### config.mk
export PLATFORM = ihp-sg13g2
export DESIGN_NAME = dispatcher
export DESIGN_NICKNAME = d
export VERILOG_FILES = /design/src/rtl/dispatcher.sv
export SDC_FILE = /design/constraint.sdc
export NUM_CORES = 1
export LEC_CHECK = 0
export ABC_AREA = 1
export ABC_CLOCK_PERIOD_IN_PS = 3500
export BUFFER_PORTS_ARGS = -buffer_cell sg13g2_buf_2
export CORE_MARGIN = 20
export CORE_UTILIZATION = 45
export CTS_CLUSTER_SIZE = 8
export DETAILED_ROUTE_END_ITERATION = 10
export GPL_TIMING_DRIVEN = 0
export PLACE_DENSITY = 0.66
export SLEW_MARGIN = 5
export SYNTH_ARGS = -nofsm -noshare
export SYNTH_HDL_FRONTEND = slang
export SYNTH_SLANG_ARGS = --single-unit
### constraint.sdc
create_clock -name clk -period 3.5 [get_ports clk]
set_clock_uncertainty 0.2 [all_clocks]
set_input_delay 0.7 -clock clk [delete_from_list [all_inputs] [get_ports clk]]
set_output_delay 0.7 -clock clk [all_outputs]
set_load 0.01 [all_outputs]
### src/rtl/dispatcher.sv
// -----------------------------------------------------------------------------
// dispatcher
//   Issue stage between the decoder and the reservation station. It renames
//   source operands through a 32-entry register alias table (RAT) and resolves
//   each operand from the register file, the ROB or the two CDBs. The resolved
//   instruction sits in a single hold slot until the station takes it.
//
//   Optional feature: define DISPATCH_CDB_BYPASS_EN to forward CDB results
//   combinationally onto out_Qj/out_Vj/out_Qk/out_Vk while the slot waits on
//   that tag. Without it, a CDB hit holds the slot one cycle so the snoop can
//   capture the value first.
//
// Ports
//   clk, rst                 clock, synchronous active-high reset
//   ena                      global enable (low freezes all state)
//   in_valid / out_ready     decoder handshake
//   in_op, in_imm, in_pc, in_rs1, in_rs2, in_rd, in_use_rs1, in_use_rs2,
//   in_has_rd, in_rob_tag    decoded instruction and its ROB tag
//   out_rf_raddr*/in_rf_rdata*             register-file reads (combinational)
//   out_rob_qtag*/in_rob_ready*/in_rob_value*  ROB value queries
//   in_alu_cdb_*, in_ls_cdb_*              common data buses
//   in_commit_ena/rd/rob     ROB commit (clears a matching RAT entry)
//   in_flush                 misprediction flush
//   in_rs_has_capacity       reservation station has a free entry
//   out_assignment_ena, out_op, out_imm, out_pc, out_Qj, out_Qk, out_Vj,
//   out_Vk, out_rd_rob, out_has_rd_dest    reservation-station assignment
// -----------------------------------------------------------------------------
module dispatcher #(
   parameter int ROB_W  = 4,
   parameter int DATA_W = 32,
   parameter int OP_W   = 6
) (
   input  logic              clk,
   input  logic              rst,
   input  logic              ena,
   input  logic              in_valid,
   output logic              out_ready,
   input  logic [OP_W-1:0]   in_op,
   input  logic [DATA_W-1:0] in_imm,
   input  logic [DATA_W-1:0] in_pc,
   input  logic [4:0]        in_rs1,
   input  logic [4:0]        in_rs2,
   input  logic [4:0]        in_rd,
   input  logic              in_use_rs1,
   input  logic              in_use_rs2,
   input  logic              in_has_rd,
   input  logic [ROB_W-1:0]  in_rob_tag,
   output logic [4:0]        out_rf_raddr1,
   output logic [4:0]        out_rf_raddr2,
   input  logic [DATA_W-1:0] in_rf_rdata1,
   input  logic [DATA_W-1:0] in_rf_rdata2,
   output logic [ROB_W-1:0]  out_rob_qtag1,
   output logic [ROB_W-1:0]  out_rob_qtag2,
   input  logic              in_rob_ready1,
   input  logic              in_rob_ready2,
   input  logic [DATA_W-1:0] in_rob_value1,
   input  logic [DATA_W-1:0] in_rob_value2,
   input  logic [ROB_W-1:0]  in_alu_cdb_rob_tag,
   input  logic [DATA_W-1:0] in_alu_cdb_data,
   input  logic [ROB_W-1:0]  in_ls_cdb_rob_tag,
   input  logic [DATA_W-1:0] in_ls_cdb_data,
   input  logic              in_commit_ena,
   input  logic [4:0]        in_commit_rd,
   input  logic [ROB_W-1:0]  in_commit_rob,
   input  logic              in_flush,
   input  logic              in_rs_has_capacity,
   output logic              out_assignment_ena,
   output logic [OP_W-1:0]   out_op,
   output logic [DATA_W-1:0] out_imm,
   output logic [DATA_W-1:0] out_pc,
   output logic [ROB_W-1:0]  out_Qj,
   output logic [ROB_W-1:0]  out_Qk,
   output logic [DATA_W-1:0] out_Vj,
   output logic [DATA_W-1:0] out_Vk,
   output logic [ROB_W-1:0]  out_rd_rob,
   output logic              out_has_rd_dest
);

   localparam logic [ROB_W-1:0] ZERO_ROB = '0;

   typedef struct packed {
      logic              valid;
      logic [OP_W-1:0]   op;
      logic [DATA_W-1:0] imm;
      logic [DATA_W-1:0] pc;
      logic [ROB_W-1:0]  qj;
      logic [ROB_W-1:0]  qk;
      logic [DATA_W-1:0] vj;
      logic [DATA_W-1:0] vk;
      logic [ROB_W-1:0]  rd_rob;
      logic              has_rd;
   } slot_t;

   slot_t                       slot_q, slot_d;
   logic [31:0][ROB_W-1:0]      rat_q, rat_d;

   logic                        fire, accept, cdb_block;
   logic                        j_alu, j_ls, k_alu, k_ls, j_hit, k_hit;
   logic [DATA_W-1:0]           j_snoop, k_snoop;
   logic [ROB_W+DATA_W-1:0]     res1, res2;

   // {Q, V} for one source operand at accept time.
   function automatic logic [ROB_W+DATA_W-1:0] resolve(
      input logic              use_s,
      input logic [4:0]        idx,
      input logic [ROB_W-1:0]  t,
      input logic [DATA_W-1:0] rf_v,
      input logic              rob_rdy,
      input logic [DATA_W-1:0] rob_v,
      input logic [ROB_W-1:0]  alu_t,
      input logic [DATA_W-1:0] alu_v,
      input logic [ROB_W-1:0]  ls_t,
      input logic [DATA_W-1:0] ls_v);
      if (!use_s || idx == 5'd0) return '0;
      if (t == ZERO_ROB)         return {ZERO_ROB, rf_v};
      if (rob_rdy)               return {ZERO_ROB, rob_v};
      if (t == alu_t)            return {ZERO_ROB, alu_v};
      if (t == ls_t)             return {ZERO_ROB, ls_v};
      return {t, {DATA_W{1'b0}}};
   endfunction

   // Operand queries go out straight from the decoder fields.
   assign out_rf_raddr1 = in_rs1;
   assign out_rf_raddr2 = in_rs2;
   assign out_rob_qtag1 = rat_q[in_rs1];
   assign out_rob_qtag2 = rat_q[in_rs2];

   assign res1 = resolve(in_use_rs1, in_rs1, rat_q[in_rs1], in_rf_rdata1, in_rob_ready1,
                         in_rob_value1, in_alu_cdb_rob_tag, in_alu_cdb_data,
                         in_ls_cdb_rob_tag, in_ls_cdb_data);
   assign res2 = resolve(in_use_rs2, in_rs2, rat_q[in_rs2], in_rf_rdata2, in_rob_ready2,
                         in_rob_value2, in_alu_cdb_rob_tag, in_alu_cdb_data,
                         in_ls_cdb_rob_tag, in_ls_cdb_data);

   // Slot snoop: a pending Q (non-zero) matching either CDB. ALU wins ties.
   assign j_alu   = (slot_q.qj != ZERO_ROB) && (slot_q.qj == in_alu_cdb_rob_tag);
   assign j_ls    = (slot_q.qj != ZERO_ROB) && (slot_q.qj == in_ls_cdb_rob_tag);
   assign k_alu   = (slot_q.qk != ZERO_ROB) && (slot_q.qk == in_alu_cdb_rob_tag);
   assign k_ls    = (slot_q.qk != ZERO_ROB) && (slot_q.qk == in_ls_cdb_rob_tag);
   assign j_hit   = j_alu | j_ls;
   assign k_hit   = k_alu | k_ls;
   assign j_snoop = j_alu ? in_alu_cdb_data : in_ls_cdb_data;
   assign k_snoop = k_alu ? in_alu_cdb_data : in_ls_cdb_data;

`ifdef DISPATCH_CDB_BYPASS_EN
   assign cdb_block = 1'b0;
`else
   // Hold the slot one cycle so the snoop lands before the station sees it.
   assign cdb_block = j_hit | k_hit;
`endif

   assign fire      = ~rst & slot_q.valid & in_rs_has_capacity & ena & ~in_flush & ~cdb_block;
   assign out_ready = ~rst & ~in_flush & ena & (~slot_q.valid | fire);
   assign accept    = in_valid & out_ready;

   always_comb begin
      slot_d = slot_q;
      rat_d  = rat_q;
      if (in_flush) begin
         slot_d = '0;
         rat_d  = '0;
      end else if (ena) begin
         if (slot_q.valid && j_hit) begin
            slot_d.qj = ZERO_ROB;
            slot_d.vj = j_snoop;
         end
         if (slot_q.valid && k_hit) begin
            slot_d.qk = ZERO_ROB;
            slot_d.vk = k_snoop;
         end
         if (fire) slot_d.valid = 1'b0;
         if (accept) begin
            slot_d.valid  = 1'b1;
            slot_d.op     = in_op;
            slot_d.imm    = in_imm;
            slot_d.pc     = in_pc;
            slot_d.qj     = res1[ROB_W+DATA_W-1:DATA_W];
            slot_d.vj     = res1[DATA_W-1:0];
            slot_d.qk     = res2[ROB_W+DATA_W-1:DATA_W];
            slot_d.vk     = res2[DATA_W-1:0];
            slot_d.rd_rob = in_rob_tag;
            slot_d.has_rd = in_has_rd;
         end
         // Commit only clears a mapping nobody has renamed since.
         if (in_commit_ena && in_commit_rd != 5'd0 && rat_q[in_commit_rd] == in_commit_rob)
            rat_d[in_commit_rd] = ZERO_ROB;
         // A same-cycle rename of the same register takes precedence.
         if (accept && in_has_rd && in_rd != 5'd0)
            rat_d[in_rd] = in_rob_tag;
      end
   end

   always_ff @(posedge clk) begin
      if (rst) begin
         slot_q <= '0;
         rat_q  <= '0;
      end else begin
         slot_q <= slot_d;
         rat_q  <= rat_d;
      end
   end

   always_comb begin
      out_assignment_ena = fire;
      out_op             = slot_q.op;
      out_imm            = slot_q.imm;
      out_pc             = slot_q.pc;
      out_Qj             = slot_q.qj;
      out_Qk             = slot_q.qk;
      out_Vj             = slot_q.vj;
      out_Vk             = slot_q.vk;
      out_rd_rob         = slot_q.rd_rob;
      out_has_rd_dest    = slot_q.has_rd;
`ifdef DISPATCH_CDB_BYPASS_EN
      if (j_hit) begin
         out_Qj = ZERO_ROB;
         out_Vj = j_snoop;
      end
      if (k_hit) begin
         out_Qk = ZERO_ROB;
         out_Vk = k_snoop;
      end
`endif
      // Slot contents may be stale while reset is asserted; present zeros.
      if (rst) begin
         out_op          = '0;
         out_imm         = '0;
         out_pc          = '0;
         out_Qj          = '0;
         out_Qk          = '0;
         out_Vj          = '0;
         out_Vk          = '0;
         out_rd_rob      = '0;
         out_has_rd_dest = 1'b0;
      end
   end

endmodule

After elaboration in Yosys (flattened, before gate mapping)
Index checks and enable logic that the tools add are counted.
{"block": "word_totals", "regBits": 276, "latch_bits": 0, "ram_bits": 0, "romBits": 0, "in_bits": 310, "output_inout_bits": 167, "word_cells": 190, "memories": 0}
{"block": "classes", "add_sub_neg": 0, "multipliers": 0, "div_mod_pow": 0, "n_lt_le_gt_ge": 6, "n_eq_ne": 9, "shifts": 0, "mux": 82, "bitwise": 19, "reduce_logical": 32}
{"op": "2-to-1 mux 36 bit", "count": 20}
{"op": "2-to-1 mux 128 bit", "count": 4}
{"op": "2-to-1 mux 32 bit", "count": 8}
{"op": "2-to-1 mux 148 bit", "count": 1}
{"op": "bitwise AND 128 bit", "count": 1}
{"op": "bitwise mux 128 bit", "count": 1}
{"op": "inverter 128 bit", "count": 1}
{"op": "binary-select mux 4 bit (select 5 bit)", "count": 3}
{"op": "demux 4 bit (select 5 bit)", "count": 2}
{"op": "2-to-1 mux 4 bit", "count": 10}
{"op": "equality test 4 bit", "count": 9}
{"op": "2-to-1 mux 1 bit", "count": 32}
{"op": "< comparator 5 x 6 -> 1 bit, second input constant", "count": 4}
{"op": "logical AND 1 bit", "count": 12}
{"op": ">= comparator 5 x 1 -> 1 bit, second input constant", "count": 2}
{"op": "logical NOT 5 bit", "count": 2}
{"op": "nonzero test 5 bit", "count": 2}
{"op": "bitwise AND 1 bit", "count": 9}
{"op": "logical NOT 4 bit", "count": 2}
{"op": "AND reduction 2 bit", "count": 4}
{"op": "nonzero test 4 bit", "count": 2}
{"op": "2-to-1 mux 6 bit", "count": 1}
{"op": "nonzero test 2 bit", "count": 3}
{"op": "inverter 1 bit", "count": 4}
{"op": "4 further kinds", "count": 9}

Logic depth before layout (Yosys ltp)
Gate-level depths: netlist (run 1).
{"block": "depth", "word_depth": 20, "ltp_mapped": 23, "depth_no_buf": 19}

Least setup slack after synthesis (run 1)
OpenSTA, ideal clock, no wires.
{"block": "synth_timing", "path_kind": "input to register", "startpoint": "input port in_rs1[2]", "endpoint": "register slot_q[60] (netlist name)", "arrival_ps": 2123, "setup_slack_ps": 1055, "stages": 19, "path_buffers": 6, "cell_sequence": "buf_8 buf_8 buf_8 buf_8 o21ai_1 nand3_1 nor2b_1 nand2_1 nand2_2 xnor2_1 nor3_2 nand2_2 buf_8 buf_8 nor3_1 nor2b_1 nand2_1 nand2_2 a21oi_2"}
{"block": "synth_via", "elab_chain_len": 14, "word_cells_on_any_way": 29}
{"element": "from (decl)", "line": "41", "rtl": "input logic [4:0] in_rs1,"}
{"element": "binary-select mux 4 bit (select 5 bit)", "line": "128", "rtl": "assign res1 = resolve(in_use_rs1, in_rs1, rat_q[in_rs1], in_rf_rdata1, in_rob_ready1,"}
{"element": "2-to-1 mux 4 bit (implied by the code)", "line": "128"}
{"element": "equality test 4 bit", "line": "118", "rtl": "if (t == ls_t) return {ZERO_ROB, ls_v};"}
{"element": "2-to-1 mux 1 bit (2 in a row)", "line": "118"}
{"element": "2-to-1 mux 1 bit", "line": "117", "rtl": "if (t == alu_t) return {ZERO_ROB, alu_v};"}
{"element": "2-to-1 mux 1 bit", "line": "116", "rtl": "if (rob_rdy) return {ZERO_ROB, rob_v};"}
{"element": "2-to-1 mux 1 bit", "line": "115", "rtl": "if (t == ZERO_ROB) return {ZERO_ROB, rf_v};"}
{"element": "2-to-1 mux 36 bit", "line": "119", "rtl": "return {t, {DATA_W{1'b0}}};"}
{"element": "2-to-1 mux 36 bit", "line": "118"}
{"element": "2-to-1 mux 36 bit", "line": "117"}
{"element": "2-to-1 mux 36 bit", "line": "116"}
{"element": "2-to-1 mux 36 bit (*)", "line": "115"}
{"element": "2-to-1 mux 148 bit (*)", "line": "172", "rtl": "if (accept) begin"}
{"element": "to (signal assigned)", "line": "198", "rtl": "slot_q <= slot_d;"}
{"element": "to (decl)", "line": "94", "rtl": "slot_t slot_q, slot_d;"}
Every way passes the cells marked *; elsewhere a longest branch is shown, timed or not. The select of a mux whose other input is x is not followed.
A chain may end at the register's enable or synchronous reset.

Final worst setup path (run 1)
{"block": "layout_timing", "startpoint": "input port in_commit_rd[0]", "endpoint": "register rat_q[112] (netlist name)"}
{"block": "layout_via", "elab_chain_len": 11, "word_cells_on_any_way": 18}
{"element": "from (decl)", "line": "63", "rtl": "input logic [4:0] in_commit_rd,"}
{"element": "< comparator 5 x 6 -> 1 bit (implied by the code) / >= comparator 5 x 1 -> 1 bit (equally long branches)", "line": "186", "rtl": "rat_d[in_commit_rd] = ZERO_ROB;"}
{"element": "logical AND 1 bit (implied by the code)", "line": "186"}
{"element": "2-to-1 mux 4 bit (implied by the code)", "line": "186"}
{"element": "demux 4 bit (select 5 bit)", "line": "186"}
{"element": "inverter 128 bit (no line)"}
{"element": "bitwise AND 128 bit (no line)"}
{"element": "2-to-1 mux 128 bit (*)", "line": "185", "rtl": "if (in_commit_ena && in_commit_rd != 5'd0 && rat_q[in_commit_rd] == in_commit_rob)"}
{"element": "2-to-1 mux 128 bit (*)", "line": "162", "rtl": "end else if (ena) begin"}
{"element": "2-to-1 mux 128 bit (*)", "line": "159", "rtl": "if (in_flush) begin"}
{"element": "bitwise mux 128 bit", "line": "189", "rtl": "rat_d[in_rd] = in_rob_tag;"}
{"element": "2-to-1 mux 128 bit (*)", "line": "188", "rtl": "if (accept && in_has_rd && in_rd != 5'd0)"}
{"element": "to (signal assigned)", "line": "199", "rtl": "rat_q <= rat_d;"}
{"element": "to (decl)", "line": "95", "rtl": "logic [31:0][ROB_W-1:0] rat_q, rat_d;"}
Marks and branches as above.

==> run_results.csv, run 1 <==
group,metric,value,unit
run_status,status,"finished with violations",
run_status,violations,"setup timing",
critical_path,max_stage_delay,0.25,ns
logic_synthesis,yosys.area.top_type_share,0.314,
global_routing,antenna_found_initial,0,
job,drv_cap,0,
global_routing,grt_max_degree,11,
power,seq_power_share,0.492,
clock_tree,ctsLongestPathBuffers,3,
logic_synthesis,yosys-top-cells-area,"dfrbpq_1 (31%), a21oi_1 (15%), nand2_1 (13%)",
power,p_leak,2710,nW
logic_synthesis,ys_seq_area_frac,0.314,
critical_path,crit_buf_inv,11,
logic_synthesis,syn_area,0.0424,mm2
min_path,hold_depth,2,
sta,worst_slew_pin_slew,0.465,ns
routing,wl,164000,um
global_routing,grt_pass1_wl,227000,um
die,initial_core_util,0.458,
placed_design,pre_cts_slack,-0.789,ns
routing,post_drt_wl_per_cell,35.0,um
sta,fin_crit_sh,1.01,
routing,ant_nets,0,
die,die-area,0.120,mm2
routing,first_iter_violations,3088,
logic_synthesis,ys_types,33,
critical_path,crit_start,"in_commit_rd[0]",
critical_path,startpoint_type,"primary input",
power,sw_frac_of_total,0.222,
clock_tree,cts.clk_slew.worst_paths,0.03,ns
logic_synthesis,synth_xor_area_frac,0.00650,
global_routing,grtUsageTotal,0.171,
final_layout,drive_gt1_frac,0.181,
sta,maxSlewHeadroom,0.814,
final_layout,final_cells,4684,
min_path,hp-start,"slot_q[105]",
sta,drv_slew,0,
power,clockPowerShare,0.355,
logic_synthesis,synth_compound_area_frac,0.232,
min_path,min_to,"slot_q[105]",
logic_synthesis,ys_ff_latch,272,
sta,drv_fanout,0,
logic_synthesis,synth_simple_gate_area_frac,0.296,
routing,first_pass_iters,5,
clock_tree,cts.sinks,272,
placed_design,finalWeightedCongestion,0.613,
sta,setup_viol,1,
sta,period_needed,3.52,ns
min_path,hp-class,"reg2reg",
logic_synthesis,ys.flop_type,"dfrbpq_1",
global_routing,grt_pass1_vias,28100,
critical_path,cp_max_fo,8,
routing,vias_per_cell,6.27,
die,core_area,0.0928,mm2
global_routing,overflow,0,
final_layout,final_util,0.568,
power,p_int,0.00676,W
critical_path,critPathTopFamily,"buffers and inverters",
power,p_comb_frac,0.153,
die,die_w,347,um
critical_path,crit_type,"in2reg",
logic_synthesis,synth_warnings,1,
power,peakVddDrop,0.00671,V
critical_path,critical_path.cell_chain,"buf_2 -> inv_1 -> nor2_1 -> buf_4 -> buf_2 -> buf_8 -> buf_1 -> buf_4 -> buf_1 -> nand2_1 -> nand3_1 -> a22oi_1 -> nand4_1 -> xor2_1 -> nor2_2 -> buf_4 -> buf_1 -> nand4_1 -> buf_2 -> nand2_1 -> nand2_1 -> nand2_1 -> a21oi_2",
sta,max_freq,284,MHz
die,num_rows,80,
logic_synthesis,yosys.area.top_type,"dfrbpq_1",
clock_tree,clk_latency,0.29,ns
routing,num_vias,29400,
critical_path,rrSetupSlack,0.48,ns
die,die_y,347,um
logic_synthesis,yosys-mux-area-fraction,0,
final_layout,final_cell_mix,"nand2_1 (764), a21oi_1 (679), buf_2 (555)",
critical_path,cp_data_arrival_time,3.47,ns
die,num_io_pins,477,
clock_tree,cts-root-buf,"buf_16",
critical_path,reg2reg_depth,21,
critical_path,cp_slowest_cell,"nand4_1",
final_layout,layout.nets,4990,
sta,setup_slack,-0.0184,ns
clock_tree,htreeDepth,3,
routing,drc,0,
final_layout,n_antenna_cell,0,
critical_path,required,3.45,ns
critical_path,crit_path_frequent_cell,"nand2_1",
placed_design,hpwl,138000,um
final_layout,area_growth,24.1,%
clock_tree,cts_tree,"built",
logic_synthesis,syn-mean-instance-area,11.6,um2
final_layout,final_common_cell,"nand2_1",
sta,hold_violations,0,
logic_synthesis,synth_cells,3652,
placed_design,place_inst,4629,
critical_path,reg2reg_to,"slot_q[5]",
placed_design,portBuffers,446,
die,tapCellCount,0,
clock_tree,cts_buffers,43,
critical_path,reg2reg_from,"slot_q[71]",
power,p_per_area,165,mW/mm2
critical_path,worstSetupEndpointType,"flop",
logic_synthesis,synth_comb_area_leader,"simple AND/OR/NAND/NOR gates",
power,p_sw,0.00194,W
power by group through the flow:
stage | clock network (W) | logic [W] | registers, W
after floorplan | 0 | 0.000722 | 0.00431
after global placement | 0 | 0.00117 | 0.00432
after detailed placement | 0 | 0.00126 | 0.00432
after CTS | 0.00308 | 0.00127 | 0.00428
after global routing | 0.00320 | 0.00141 | 0.00428
final | 0.00309 | 0.00133 | 0.00428
state kept, by name, summed over array words and instances (netlist names):
signal	cells
rat_q	124
slot_q	148
stage by stage:
step / instance area (um2) / hold WS (ns) / TNS [ns] / power (W)
floorplan: 44400 / 0.0693 / 0 / 0.00503
finish: 52700 / 0.0898 / -0.0184 / 0.00870
global route: 52700 / 0.102 / -0.00646 / 0.00889
detailed placement: 50300 / 0.0849 / -42.24 / 0.00558
CTS: 52600 / 0.0915 / 0 / 0.00863
global placement: 48400 / 0.0813 / 0 / 0.00548
worst max path at each step:
stage               slack (ns)    endpoint  depth (start not counted)
detailed placement       -0.79  slot_q[68]                         24
global placement          0.51   rat_q[22]                         18
global route            -0.006  slot_q[49]                         25
CTS                     0.0003  slot_q[11]                         23
floorplan                 1.05  slot_q[60]                         19
finish                   -0.02  rat_q[112]                         23
tightest hold or removal path: cells and delay by family (launching register included):
family          cells  cell delay, ns
flops               1            0.16
buf+inv             1            0.04
compound gates      1            0.05
Yosys cell counts (all sizes together), types with 3 or more instances:
library cell	count
a22oi	76
nand2b	39
inv	320
a21oi	691
and2	5
dfrbpq	272
nand4	42
buf	446
o21ai	297
nand3	271
xnor2	12
nor3	90
xor2	7
nor2	201
nor4	3
nand2	781
nor2b	96
routing by layer:
| metal | vias to the layer above | wire [um] | global-route usage |
|---|---|---|---|
| Metal4 | 146 | 15100 | 0.0137 |
| Metal5 | - | 2480 | 0.00668 |
| Metal1 | 14000 | - | - |
| Metal2 | 13500 | 65100 | 0.354 |
| Metal3 | 1807 | 81500 | 0.312 |
layout make-up:
cell class                 count  area [um2]
sequential                   272       13300
fill                        5638       40100
buffer                       446        4530
tie                          272        1970
timing repair buffer         712        6030
multi-input combinational   2613       22700
inverter                     320        1910
clock buffer                  49        2220
repair_timing:
item,4_1_cts,5_1_grt
setup buffers,0,3
hold buffers,0,0
pin swaps,0,2
setup endpoints to repair,60,73
gates resized for setup,7,23
cells by family (layout without fill, tap and decap cells):
logic type                Yosys count  count (layout)
and+or+nand+nor                  1530            1530
buffers and inverters             766            1527
AOI/OAI and AO/OA                1064            1064
xor gates and xnor gates           19              19
DFF                               272             272
other                               1             272
Power figures use the tool's default switching activity.
==> run 2: changes to the inputs <==
--- a/config.mk
+++ b/config.mk
@@ -7,13 +7,15 @@
 export LEC_CHECK = 0
 export ABC_AREA = 1
 export ABC_CLOCK_PERIOD_IN_PS = 3500
-export BUFFER_PORTS_ARGS = -buffer_cell sg13g2_buf_2
+export CELL_PAD_IN_SITES_DETAIL_PLACEMENT = 1
+export CELL_PAD_IN_SITES_GLOBAL_PLACEMENT = 1
 export CORE_MARGIN = 20
 export CORE_UTILIZATION = 45
 export CTS_CLUSTER_SIZE = 8
 export DETAILED_ROUTE_END_ITERATION = 10
+export DONT_BUFFER_PORTS = 1
 export GPL_TIMING_DRIVEN = 0
-export PLACE_DENSITY = 0.66
+export PLACE_DENSITY_LB_ADDON = 0.1
 export SLEW_MARGIN = 5
 export SYNTH_ARGS = -nofsm -noshare
 export SYNTH_HDL_FRONTEND = slang
==> run_results.csv, run 2 (synthesized netlist as in run 1, its figures left out) <==
group,metric,value,unit
die,die_y,347,um
die,die_w,347,um
critical_path,required,3.45,ns
placed_design,hpwl,145000,um
global_routing,grt_pass1_vias,27300,
routing,num_vias,27800,
final_layout,final_cell_mix,"nand2_1 (762), a21oi_1 (680), buf_1 (482)",
die,die-area,0.120,mm2
critical_path,crit_type,"in2reg",
power,p_leak,2510,nW
routing,post_drt_wl_per_cell,40.6,um
placed_design,finalWeightedCongestion,0.620,
critical_path,critical_path.cell_chain,"nor2_1 -> buf_4 -> buf_1 -> buf_4 -> buf_1 -> buf_4 -> buf_1 -> a22oi_1 -> nand2_1 -> a22oi_1 -> nand4_1 -> xor2_1 -> nor2_2 -> buf_4 -> buf_1 -> nand4_1 -> buf_1 -> nand2_1 -> nand2_1 -> nand2_1 -> a21oi_1",
die,num_io_pins,477,
critical_path,cp_max_fo,8,
clock_tree,cts.sinks,272,
critical_path,cp_data_arrival_time,3.47,ns
clock_tree,ctsLongestPathBuffers,3,
final_layout,final_common_cell,"nand2_1",
sta,drv_slew,0,
clock_tree,clk_latency,0.29,ns
routing,wl,172000,um
routing,ant_nets,0,
die,tapCellCount,0,
sta,setup_viol,1,
sta,fin_crit_sh,1.01,
final_layout,max_flop_register,"slot_q",
power,peakVddDrop,0.00567,V
critical_path,critPathTopFamily,"buffers and inverters",
critical_path,crit_path_frequent_cell,"buf_1",
run_status,status,"finished with violations",
placed_design,portBuffers,0,
critical_path,crit_buf_inv,9,
critical_path,worstSetupEndpointType,"flop",
sta,max_freq,284,MHz
sta,maxSlewHeadroom,0.794,
die,initial_core_util,0.458,
job,drv_cap,0,
sta,rsz0062_at_grt,"false",
sta,drv_fanout,0,
power,p_per_area,177,mW/mm2
final_layout,area_growth,14.7,%
global_routing,grtUsageTotal,0.180,
clock_tree,cts_tree,"built",
critical_path,startpoint_type,"primary input",
final_layout,n_antenna_cell,0,
critical_path,rrSetupSlack,0.50,ns
die,num_rows,80,
routing,vias_per_cell,6.56,
global_routing,grt_pass1_wl,238000,um
final_layout,largest_reg_flops,148,
critical_path,max_stage_delay,0.27,ns
clock_tree,cts_buffers,43,
routing,first_pass_iters,5,
global_routing,overflow,0,
clock_tree,htreeDepth,3,
clock_tree,cts.clk_slew.worst_paths,0.02,ns
sta,hold_violations,0,
final_layout,top_regs,"slot_q (148), rat_q (124)",
sta,setup_slack,-0.0185,ns
clock_tree,cts-root-buf,"buf_16",
run_status,violations,"setup timing",
sta,setup_tns,-0.0185,ns
sta,period_needed,3.52,ns
final_layout,drive_gt1_frac,0.0986,
routing,first_iter_violations,2388,
global_routing,grt_max_degree,11,
critical_path,cp_slowest_cell,"buf_1",
global_routing,antenna_found_initial,0,
die,core_area,0.0928,mm2
sta,worst_slew_pin_slew,0.517,ns
routing,drc,0,
final_layout,layout.nets,4546,
min_path,hp-class,"reg2reg",
final_layout,final_util,0.525,
==> run 2: cell count changes in the layout (fill, tap and decap cells not counted) <==
cell,change
buf_2,-433
buf_8,+2
a21oi_1,+1
inv_1,-1
inv_2,+1
buf_1,-13
nand2_1,-2
nand2_2,+2
a21oi_2,-1
==> run 2: tightest hold or removal path: cells and delay by family (launching register included) <==
family	cells	cell delay, ns
flops	1	0.16
compound gates	1	0.05
buf+inv	1	0.04
==> run 2: power breakdown <==
group	internal [W]	switching [W]
clock network	0.00204	0.00108
registers	0.00427	0.0000152
logic	0.000375	0.000861
total	0.00668	0.00196
==> run 2: final timing paths <==
kind,cells past startpoint,start,end
worst max-delay path,21,in_commit_rd[1],rat_q[19]
worst min-delay path,2,slot_q[136],slot_q[136]
worst max register to register,20,slot_q[76],slot_q[33]
worst min register to register,2,slot_q[136],slot_q[136]
==> run 2: area by class of cell <==
class / count / area, um2
fill: 7205 / 44100
multi-input combinational: 2613 / 22700
sequential: 272 / 13300
buffer: 446 / 4530
clock buffer: 49 / 2220
timing repair buffer: 268 / 2060
tie: 272 / 1970
inverter: 320 / 1910
==> run 2: per-layer routing <==
metal	up-vias	wire length, um	global-route usage
Metal5	-	3240	0.0100
Metal4	122	13300	0.0181
Metal3	1492	82900	0.315
Metal2	13200	72900	0.383
Metal1	13100	-	-
==> run 2: per-stage QoR <==
step | power (W) | instance area [um2] | worst slack (ns) | hold slack [ns] | instances
final | 0.00864 | 48700 | -0.0185 | 0.0910 | 4240
after floorplan | 0.00503 | 44400 | 1.05 | 0.0693 | 3923
after CTS | 0.00857 | 48600 | 0.00845 | 0.0910 | 4238
after global placement | 0.00537 | 44400 | 0.443 | 0.0800 | 3923
after global routing | 0.00882 | 48700 | 0.00741 | 0.105 | 4240
after detailed placement | 0.00548 | 46300 | -0.815 | 0.0842 | 4184
==> run 2: repair_timing <==
item                                    4_1_cts  5_1_grt
resized for setup                            14       29
endpoints found under the setup margin       66       64
pin swaps                                     3        4
hold buffers                                  0        0
setup buffers                                 5        0
==> run 3: changes to the inputs <==
--- a/config.mk
+++ b/config.mk
@@ -6,11 +6,11 @@
 export NUM_CORES = 1
 export LEC_CHECK = 0
 export ABC_AREA = 1
-export ABC_CLOCK_PERIOD_IN_PS = 3500
+export ABC_CLOCK_PERIOD_IN_PS = 3200
 export CELL_PAD_IN_SITES_DETAIL_PLACEMENT = 1
 export CELL_PAD_IN_SITES_GLOBAL_PLACEMENT = 1
 export CORE_MARGIN = 20
-export CORE_UTILIZATION = 45
+export CORE_UTILIZATION = 44
 export CTS_CLUSTER_SIZE = 8
 export DETAILED_ROUTE_END_ITERATION = 10
 export DONT_BUFFER_PORTS = 1
==> constraint.sdc (replaced) <==
create_clock -name clk -period 3.2 [get_ports clk]
set_clock_uncertainty 0.2 [all_clocks]
set_input_delay 0.64 -clock clk [delete_from_list [all_inputs] [get_ports clk]]
set_output_delay 0.64 -clock clk [all_outputs]
set_load 0.01 [all_outputs]
==> run_results.csv, run 3 (synthesized netlist as in run 1, its figures left out) <==
group,metric,value,unit
run_status,status,"finished with violations",
run_status,violations,"setup timing",
routing,drc,0,
routing,wl,175000,um
min_path,hold_depth,2,
min_path,hp-class,"reg2reg",
routing,first_pass_iters,5,
critical_path,reg2reg_to,"slot_q[144]",
die,num_rows,81,
die,die_y,351,um
clock_tree,clk_latency,0.29,ns
critical_path,worstSetupEndpointType,"flop",
sta,setup_slack,-0.0486,ns
critical_path,required,3.15,ns
global_routing,grt_max_degree,11,
routing,vias_per_cell,6.58,
placed_design,hpwl,147000,um
placed_design,portBuffers,0,
critical_path,crit_path_frequent_cell,"buf_2",
die,tapCellCount,0,
die,initial_core_util,0.447,
power,peakVddDrop,0.00596,V
sta,period_needed,3.25,ns
die,num_io_pins,477,
final_layout,top_regs,"slot_q (148), rat_q (124)",
sta,setup_viol,5,
final_layout,largest_reg_flops,148,
final_layout,fin_area,0.0490,mm2
power,p_int,0.00732,W
critical_path,startpoint_type,"primary input",
routing,first_iter_violations,2379,
global_routing,metal3_usage,0.316,
critical_path,reg2reg_from,"slot_q[71]",
placed_design,place_area,0.0463,mm2
critical_path,cp_data_arrival_time,3.20,ns
global_routing,metal4_usage,0.0165,
routing,num_vias,27900,
power,p_sw,0.00215,W
global_routing,grtUsageTotal,0.179,
critical_path,critPathTopFamily,"buffers and inverters",
clock_tree,ctsLongestPathBuffers,3,
clock_tree,cts.clk_slew.worst_paths,0.03,ns
final_layout,layout.nets,4552,
routing,post_drt_wl_per_cell,41.2,um
final_layout,max_flop_register,"slot_q",
sta,worst_slew_pin_slew,0.503,ns
final_layout,final_cell_mix,"nand2_1 (759), a21oi_1 (680), buf_1 (452)",
final_layout,area_growth,15.4,%
clock_tree,cts-root-buf,"buf_16",
power,sw_frac_of_total,0.227,
die,die_w,351,um
critical_path,cp_max_fo,8,
global_routing,grtUsagemetal2,0.384,
placed_design,finalWeightedCongestion,0.618,
global_routing,overflow,0,
power,p_leak,2630,nW
final_layout,multi_input_area,0.0227,mm2
sta,maxSlewHeadroom,0.800,
critical_path,crit_buf_inv,10,
placed_design,pre_cts_slack,-1.06,ns
final_layout,fill_cells,7355,
global_routing,grt_pass1_vias,27500,
clock_tree,cts.sinks,272,
global_routing,grt_pass1_wl,240000,um
sta,drv_fanout,0,
min_path,hp-start,"slot_q[134]",
routing,ant_nets,0,
die,die-area,0.123,mm2
die,core_area,0.0949,mm2
job,drv_cap,0,
clock_tree,cts_tree,"built",
sta,drv_slew,0,
final_layout,drive_gt1_frac,0.109,
sta,hold_violations,0,
final_layout,layout.area.seq,0.0133,mm2
critical_path,critical_path.cell_chain,"inv_1 -> nor2_1 -> buf_4 -> buf_2 -> buf_4 -> buf_2 -> buf_4 -> buf_2 -> a22oi_1 -> nand2_1 -> a22oi_1 -> nand4_1 -> xor2_1 -> nor2_2 -> buf_4 -> buf_2 -> nand4_1 -> buf_2 -> nand2_1 -> nand2_1 -> nand2_1 -> a21oi_1",
critical_path,crit_type,"in2reg",
power,p_per_area,194,mW/mm2
final_layout,final_util,0.516,
global_routing,antenna_found_initial,0,
global_routing,grt_busiest_layer,"Metal2",
final_layout,n_antenna_cell,0,
sta,hold_ws,0.0876,ns
power,p_comb_frac,0.146,
critical_path,reg2reg_depth,18,
critical_path,rrSetupSlack,0.33,ns
min_path,min_to,"slot_q[134]",
power,clockPowerShare,0.359,
final_layout,final_common_cell,"nand2_1",
sta,fin_crit_sh,1.02,
power,seq_power_share,0.494,
clock_tree,htreeDepth,3,
clock_tree,cts_buffers,43,
critical_path,cp_slowest_cell,"nand4_1",
critical_path,max_stage_delay,0.23,ns
sta,max_freq,308,MHz
sta,setup_tns,-0.179,ns
[run 3: cell count changes in the layout (fill, tap and decap cells not counted), sizes merged]
cell / previous run / this run
buf: 763 / 769
[run 3: worst reg2reg max path, stage delays in order, from the launching register on]
cell	delay, ns
dfrbpq_1	0.16
buf_4	0.09
xor2_1	0.10
a21oi_1	0.08
nand4_1	0.09
buf_2	0.10
o21ai_1	0.09
nor2_2	0.07
nand2_2	0.05
nand2_2	0.06
nand3_1	0.05
buf_4	0.10
buf_8	0.08
buf_2	0.18
buf_2	0.16
buf_1	0.33
buf_1	0.27
buf_1	0.32
a21oi_1	0.14
[run 3: final cells by class]
| class | count | area share |
|---|---|---|
| sequential | 272 | 0.272 |
| timing repair buffer | 274 | 0.0467 |
| inverter | 320 | 0.0391 |
| buffer | 446 | 0.0926 |
| clock buffer | 49 | 0.0454 |
| multi-input combinational | 2613 | 0.464 |
| tie | 272 | 0.0403 |
[run 3: power by group through the flow]
stage                     Clock (W)  Sequential (W)  Combinational [W]
after detailed placement          0         0.00472            0.00128
after CTS                   0.00340         0.00469            0.00130
final                       0.00341         0.00469            0.00139
after global placement            0         0.00472            0.00116
after floorplan                   0         0.00472           0.000789
after global routing        0.00353         0.00469            0.00147
[run 3: worst max path at each step]
stage                          startpoint          to  slack [ns]  depth (start not counted)
after floorplan                 in_rs1[2]  slot_q[60]        0.81                         19
after CTS                       in_rs1[2]  slot_q[39]       0.009                         23
after global placement          in_rs1[2]  slot_q[50]        0.15                         20
after global routing            in_rs1[2]  slot_q[66]     -0.0002                         24
final                     in_commit_rd[1]   rat_q[99]       -0.05                         22
after detailed placement        in_rs1[2]  slot_q[39]       -1.06                         24
[run 3: routing by layer]
metal	vias to the layer above	wire, um	part of all wire
Metal5	-	3250	0.019
Metal4	196	14000	0.080
Metal3	1581	84800	0.48
Metal2	13100	73000	0.42
Metal1	13100	-	-
[run 3: timing repair]
item | in CTS | in global routing
setup endpoints to repair | 171 | 96
setup buffers | 7 | 4
hold buffers | 0 | 0
gates cloned | 0 | 0
pin swaps | 6 | 13
gates resized for setup | 50 | 56
[run 3: through the flow]
stage               power, W  instances
detailed placement   0.00600       4183
finish               0.00948       4246
floorplan            0.00551       3923
CTS                  0.00939       4239
global route         0.00969       4246
global placement     0.00588       3923
